$ cat src/rtl/conv.sv
// conv: 5x5 binary-weight (+1/-1) convolution over a raster stream of taps columns.
// Define CONV_RELU_EN to clamp negative truncated results to zero.
module conv #(
    parameter int DATA_W = 32,
    parameter int K      = 5,
    parameter int SKIP   = 11
) (
    input  logic                  clk,
    input  logic                  rstn,
    input  logic                  start,
    input  logic                  weight_en,
    input  logic                  weight,
    input  logic [K*DATA_W-1:0]   taps,
    input  logic                  state,
    output logic [DATA_W-1:0]     dout,
    output logic                  ovalid,
    output logic                  done
);
    localparam int AW = DATA_W + 5;
    localparam logic [1:0] IDLE = 2'd0, WAIT = 2'd1, RUN = 2'd2, FIN = 2'd3;
    logic [1:0] st;
    logic start_d, wid, valid_p, last_p;
    logic [7:0] sk;
    logic [4:0] x, y, wcnt, xmax;
    logic [K*K-1:0] w;
    logic [K*DATA_W-1:0] col [K];
    logic signed [AW-1:0] sum;
    logic [DATA_W-1:0] res;
    assign xmax = wid ? 5'd11 : 5'd27;
    always_comb begin
        sum = '0;
        for (int i = 0; i < K; i++)
            for (int j = 0; j < K; j++)
                sum = w[K*i+j]
                    ? sum + {{5{col[j][DATA_W*i+DATA_W-1]}}, col[j][DATA_W*i +: DATA_W]}
                    : sum - {{5{col[j][DATA_W*i+DATA_W-1]}}, col[j][DATA_W*i +: DATA_W]};
`ifdef CONV_RELU_EN
        res = sum[DATA_W-1] ? '0 : sum[DATA_W-1:0];
`else
        res = sum[DATA_W-1:0];
`endif
    end
    always_ff @(posedge clk) begin
        if (rstn) begin
            st <= IDLE;
            start_d <= 1'b0;
            wid <= 1'b0;
            sk <= '0;
            x <= '0;
            y <= '0;
            w <= '0;
            wcnt <= '0;
            valid_p <= 1'b0;
            last_p <= 1'b0;
            dout <= '0;
            ovalid <= 1'b0;
            done <= 1'b0;
            for (int k = 0; k < K; k++) col[k] <= '0;
        end else begin
            start_d <= start;
            if (weight_en && wcnt < 5'(K*K)) begin
                w[wcnt] <= weight;
                wcnt <= wcnt + 5'd1;
            end
            dout <= valid_p ? res : dout;
            ovalid <= valid_p;
            done <= last_p;
            valid_p <= 1'b0;
            last_p <= 1'b0;
            // Dropping start aborts the frame, including any result still in the pipe
            if (!start) begin
                st <= IDLE;
                x <= '0;
                y <= '0;
                ovalid <= 1'b0;
                done <= 1'b0;
            end else begin
                case (st)
                    IDLE: if (!start_d) begin
                        wid <= state;
                        sk <= 8'd1;
                        st <= WAIT;
                    end
                    WAIT: begin
                        st <= (sk == 8'(SKIP-1)) ? RUN : WAIT;
                        sk <= sk + 8'd1;
                    end
                    RUN: begin
                        for (int k = 0; k < K-1; k++) col[k] <= col[k+1];
                        col[K-1] <= taps;
                        valid_p <= x >= 5'(K-1) && y >= 5'(K-1);
                        last_p <= x == xmax && y == xmax;
                        x <= (x == xmax) ? 5'd0 : x + 5'd1;
                        y <= (x == xmax) ? y + 5'd1 : y;
                        st <= (x == xmax && y == xmax) ? FIN : RUN;
                    end
                    default: st <= FIN;
                endcase
            end
        end
    end
endmodule

$ cat config.mk
export PLATFORM = ihp-sg13g2
export DESIGN_NAME = conv
export DESIGN_NICKNAME = d
export VERILOG_FILES = /design/src/rtl/conv.sv
export SDC_FILE = /design/constraint.sdc
export NUM_CORES = 2
export LEC_CHECK = 0
export BUFFER_PORTS_ARGS = -buffer_cell sg13g2_buf_2
export CAP_MARGIN = 20
export CELL_PAD_IN_SITES_DETAIL_PLACEMENT = 1
export CELL_PAD_IN_SITES_GLOBAL_PLACEMENT = 1
export CORE_ASPECT_RATIO = 0.5
export CORE_MARGIN = 17
export CORE_UTILIZATION = 45
export DETAILED_ROUTE_END_ITERATION = 6
export GPL_ROUTABILITY_DRIVEN = 0
export GPL_TIMING_DRIVEN = 0
export PLACE_DENSITY_LB_ADDON = 0.1
export SLEW_MARGIN = 20
export SYNTH_ARGS = -nofsm -noshare
export SYNTH_HDL_FRONTEND = slang
export SYNTH_SLANG_ARGS = --single-unit
$ cat constraint.sdc
create_clock -name clk -period 32.1 [get_ports clk]
set_input_delay 4.815 -clock clk [delete_from_list [all_inputs] [get_ports clk]]
set_output_delay 4.815 -clock clk [all_outputs]
set_load 0.02 [all_outputs]
==> After elaboration in Yosys (flattened, before gate mapping) <==
Memory sizes are Yosys's and may differ from the RTL's.
Index checks and enable logic that the tools add are counted.
{ "op_classes": {"addsub": 53, "magnitude_cmp": 5, "eq_ne": 6, "mux": 47, "n_bitwise": 8, "reduce_logical": 11} }
{ "ops": {"columns": ["op", "n"], "rows": [
  ["two-way mux 160 bit", 5],
  ["two-way mux 32 bit", 25],
  ["adder 32 bit", 24],
  ["subtractor 32 bit", 24],
  ["subtractor 1 x 32 -> 32 bit (first input constant)", 1],
  ["bitwise mux 25 bit", 1],
  ["case mux 8 bit (2 select lines)", 1],
  ["adder 5 x 1 -> 5 bit (second input constant)", 3],
  ["equality test 5 bit", 2],
  [">= comparator 5 x 3 -> 1 bit (second input constant)", 2],
  ["two-way mux 5 bit", 2],
  ["adder 8 x 1 -> 8 bit (second input constant)", 1],
  ["equality test 8 x 4 -> 1 bit (second input constant)", 1],
  ["two-way mux 1 bit", 8],
  ["two-way mux 8 bit", 1],
  ["< comparator 5 x 6 -> 1 bit (second input constant)", 1],
  ["case mux 2 bit (3 select lines)", 1],
  ["AND reduction 3 bit", 2],
  ["demux 1 bit (select 5 bit)", 1],
  [">= comparator 5 x 1 -> 1 bit (second input constant)", 1],
  ["< comparator 5 bit (second input constant)", 1],
  ["bitwise OR 1 bit", 5],
  ["logical AND 1 bit", 4],
  ["two-way mux 2 bit", 2],
  ["9 further kinds", 11]
]} }
{ "word_totals": {"register_bits": 88, "ram_bits": 800, "input_bits": 166, "n_memories": 1} }
{ "mem_list": {"columns": ["name", "depth", "word_bits", "read_ports", "rd_ports_with_merged_regs", "wr", "line_no", "rtl"], "rows": [
  ["col", 5, 160, 5, 0, 5, "26", "logic [K*DATA_W-1:0] col [K];"]
]} }

==> Logic depth before layout (Yosys ltp) <==
An unclocked memory read counts as a cell.
{ "depth": {"word_depth": 51, "mapped_depth": 133, "mapped_depth_nobuf": 77} }

==> Least setup slack after synthesis <==
Ideal clock, no wire load.
{ "synth_timing": {"kind": "register to register", "startpoint": "memory col[0][0] (netlist bit)", "endpoint": "register dout[31]", "arrival_ns": 13.189, "required_ns": 31.979, "slack_ns": 18.789, "stages_incl_launch_ff": 123, "synth_period_minus_slack_ns": 13.311, "path_cell_list": "dfrbpq_1 -> buf_16 -> buf_16 -> xor2_1 -> mux2_1 -> xnor2_1 -> xnor2_1 -> buf_8 -> xor2_1 -> xor2_1 -> buf_4 -> a21oi_1 -> a221oi_1 -> buf_8 -> xnor2_1 -> buf_4 -> xor2_1 -> xor2_1 -> (+87 left out) -> or3_1 -> buf_2 -> a21o_1 -> buf_2 -> a21oi_1 -> o21ai_1 -> buf_4 -> a21o_1 -> buf_2 -> a221oi_1 -> buf_4 -> or4_1 -> nand4_1 -> buf_4 -> a22oi_1 -> nor3_1 -> nand3b_1 -> a21oi_2"} }
{ "synth_rtl": {"columns": ["item", "line_no", "rtl"], "rows": [
  ["start, declared", "26", null],
  ["end signal, assigned", "65", "dout <= valid_p ? res : dout;"],
  ["end, declared", "15", "output logic [DATA_W-1:0] dout,"]
]} }

==> Worst setup path in the final report <==
{ "layout_timing": {"startpoint": "register w[1]", "endpoint": "register dout[30]"} }
{ "layout_between": {"elab_chain_cells": 47, "word_cells_on_any_way": 70, "classes_between": "add/sub: 46; mux: 24"} }
{ "layout_rtl": {"columns": ["item", "line_no", "rtl"], "rows": [
  ["start, declared", "25", "logic [K*K-1:0] w;"],
  ["start signal, assigned by index", "62", "w[wcnt] <= weight;"],
  ["two-way mux 32 bit *", "35", "? sum + {{5{col[j][DATA_W*i+DATA_W-1]}}, col[j][DATA_W*i +: DATA_W]}"],
  ["subtractor 32 bit or adder 32 bit (tied branches)", "36, 35", null],
  ["two-way mux 32 bit *", "35", null],
  ["subtractor 32 bit or adder 32 bit (tied branches)", "36, 35", null],
  ["two-way mux 32 bit *", "35", null],
  ["subtractor 32 bit or adder 32 bit (tied branches)", "36, 35", null],
  ["two-way mux 32 bit *", "35", null],
  ["subtractor 32 bit or adder 32 bit (tied branches)", "36, 35", null],
  ["(+31 left out)", null, null],
  ["subtractor 32 bit or adder 32 bit (tied branches)", "36, 35", null],
  ["two-way mux 32 bit *", "35", null],
  ["subtractor 32 bit or adder 32 bit (tied branches)", "36, 35", null],
  ["two-way mux 32 bit *", "35", null],
  ["subtractor 32 bit or adder 32 bit (tied branches)", "36, 35", null],
  ["two-way mux 32 bit *", "35", null],
  ["subtractor 32 bit or adder 32 bit (tied branches)", "36, 35", null],
  ["two-way mux 32 bit *", "35", null]
]} }
Every way passes the cells marked *; elsewhere a longest branch is shown, timed or not.
A chain may end at the register's enable or synchronous reset.

==> flow_summary.toml <==
[cells_and_area]
final_cell_mix = "buf_1 (2051), o21ai_1 (1593), nand2_1 (1508), xnor2_1 (1464), nor2_1 (1226)"
nets = 18400
final_area_sq_um = 221000
drive_gt1_share_pct = 9.01
layout_commonest_cell = "buf_1"
post-route-util_pct = 49.3
final_cell_count_no_fill = 18200
area_growth_pct = 8.97

[critical_path]
r2r_cells = 121
cp.arrival_ns = 19.25
crit_required_ns = 32.39
slowest_delay_ns = 0.79
crit_path_start_kind = "flop"
crit_fanout = 8
cpMaxStageDelayCell = "nor4_1"
end_kind = "flop"
crit_top_cell = "buf_1"
critPathKind = "reg -> reg"

[die]
die_h_microns = 508
rows = 125
initial_core_util_pct = 45.2
n_tap_cell = 0
io_pins = 200
die_w_microns = 983
coreArea_sq_um = 448000
dieArea_sq_um = 500000

[placed_design]
place_area_sq_um = 214000
dp.cells = 18100
port_buffers = 197
dp.final_hpwl_mm = 541

[drt]
vias = 114000
first_pass_iters = 5
drc_errors = 0
drt_iter0_markers = 6809
routed_wl_mm = 636
post_drt_wl_per_cell_microns = 34.9
avgViaCountPerCell = 6.26
ant_nets = 0

[synth]
synthMuxAreaShare_pct = 2.30
syn_area_per_cell_sq_um = 12.3
yosysWarningCount = 1
ys_seq_area_share_pct = 21.5
synth_compound_area_share_pct = 17.6
synth_xor_area_share_pct = 14.6
synthCells = 16500
post_synth_num_cell_types = 48
synth_comb_area_leader = "simple AND/OR/NAND/NOR gates"
synth_simple_gate_area_share_pct = 30.5
synth_top_flop_cell = "dfrbpq_1"
synth_area_sq_um = 203000
ys_seq_elements = 888

[cts]
clk_path_buf_depth = 4
clk_pin_slew_ns = 0.03
cts_resized = 0
cts_tree = "done"
numCtsBuffers = 137
post-cts-setup-buffers = 0
cts-root-buf = "buf_16"
clk_latency_ns = 0.43
htreeDepth = 4
holdBufCountCts = 0
cts_sinks = 888

[global_routing]
grt_pass1_wl_mm = 911
grt_overflow = 0
grt_max_degree = 9
antenna_found_initial = 10
track_usage_pct = 15.7
grt_pass1_vias = 117000

[timing]
max_freq_mhz = 52.7
slew_headroom_pct = 60.8
slew_viol_final = 0
hold_viol = 0
period_needed_ns = 18.96
tns_ns = 0
setup_viol = 0
timing.final.crit_share_pct = 59.1
drv_fanout = 2
finalClockSkew_ns = 0.0246
rsz0062_at_grt = "false"
max_slew.worst_pin.slew_ns = 0.984

[worst_hold_path]
hold_class = "reg -> reg"
whs_path_depth = 1

[flow_run]
drv_cap = 0

[power]
powerDensity_nw_per_um2 = 11.9
total_power_mw = 2.62
p_leak_nw = 13500
peakVddDrop_v = 0.00124

[status]
status = "finished, violations left"
violations = "max-fanout violations"
## worst max-delay path: cells and delay by family (launching register included)
family | cells | cell delay [ns]
muxes | 3 | 0.38
buffers and inverters | 46 | 5.89
DFF | 1 | 0.19
and+or+nand+nor | 29 | 5.16
xor gates and xnor gates | 10 | 1.84
AOI/OAI and AO/OA | 33 | 5.36
## sequential cells by signal (all words and copies together) (netlist names)
signal	cells
wid	1
valid_p	1
w	25
sk	8
st	2
x	5
wcnt	5
last_p	1
done	1
start_d	1
col	800
ovalid	1
y	5
dout	32
## stage by stage
| stage | hold slack [ns] | setup slack [ns] |
|---|---|---|
| after floorplan | 0.244 | 18.79 |
| after global placement | 0.253 | 15.04 |
| after detailed placement | 0.252 | 13.55 |
| after CTS | 0.262 | 13.35 |
| after global routing | 0.273 | 11.74 |
| final | 0.262 | 13.14 |
## per-layer routing
layer,track usage (%),vias to the layer above,wire length (microns)
Metal5,0.629,-,7900
Metal4,0.429,166,19700
Metal3,30.0,2772,328000
Metal2,31.9,53300,281000
Metal1,-,57900,-
## layout make-up
class,count,area [sq um]
Multi-Input combinational cell,12600,132000
Antenna cell,6,32.7
Buffer,2596,25300
Fill cell,33500,227000
Inverter,383,2100
Sequential cell,888,43500
Clock inverter,2,10.9
Tie cell,888,6440
Timing Repair Buffer,697,5430
Clock buffer,138,6260
## synthesized netlist by cell type, drive strengths merged (457+ instances only)
library cell / instances / share of area [%]
o21ai: 1593 / 7.1
a21oi: 902 / 4.2
nand2: 1523 / 5.5
xnor2: 1464 / 10
a21o: 457 / 2.9
nand2b: 1012 / 4.5
xor2: 576 / 4.1
nor3: 699 / 3.3
buf: 2596 / 12
nor2: 1259 / 4.6
nand3: 487 / 2.2
dfrbpq: 888 / 21
## power breakdown
| group | switching, mW | internal, mW | total [mW] |
|---|---|---|---|
| Combinational | 0.0470 | 0.0250 | 0.0743 |
| Clock | 0.410 | 0.626 | 1.05 |
| Sequential | 0.000203 | 1.50 | 1.50 |
## path summary, 6_finish.rpt
| check | from | end | slack, ns |
|---|---|---|---|
| hold / removal | last_p | done | 0.26 |
| setup / recovery | w[1] | dout[30] | 13.14 |
| setup reg to reg | w[1] | dout[30] | 13.14 |
| hold reg to reg | last_p | done | 0.26 |
## cell families (layout without fill, tap and decap cells)
logic type / count (synthesis) / after routing
other: 1 / 894
and+or+nand+nor: 6847 / 6847
buffers and inverters: 2979 / 3816
muxes: 254 / 254
xor gates and xnor gates: 2040 / 2040
AOI/OAI and AO/OA: 3474 / 3474
DFF: 888 / 888
(Power assumes the default switching activity.)
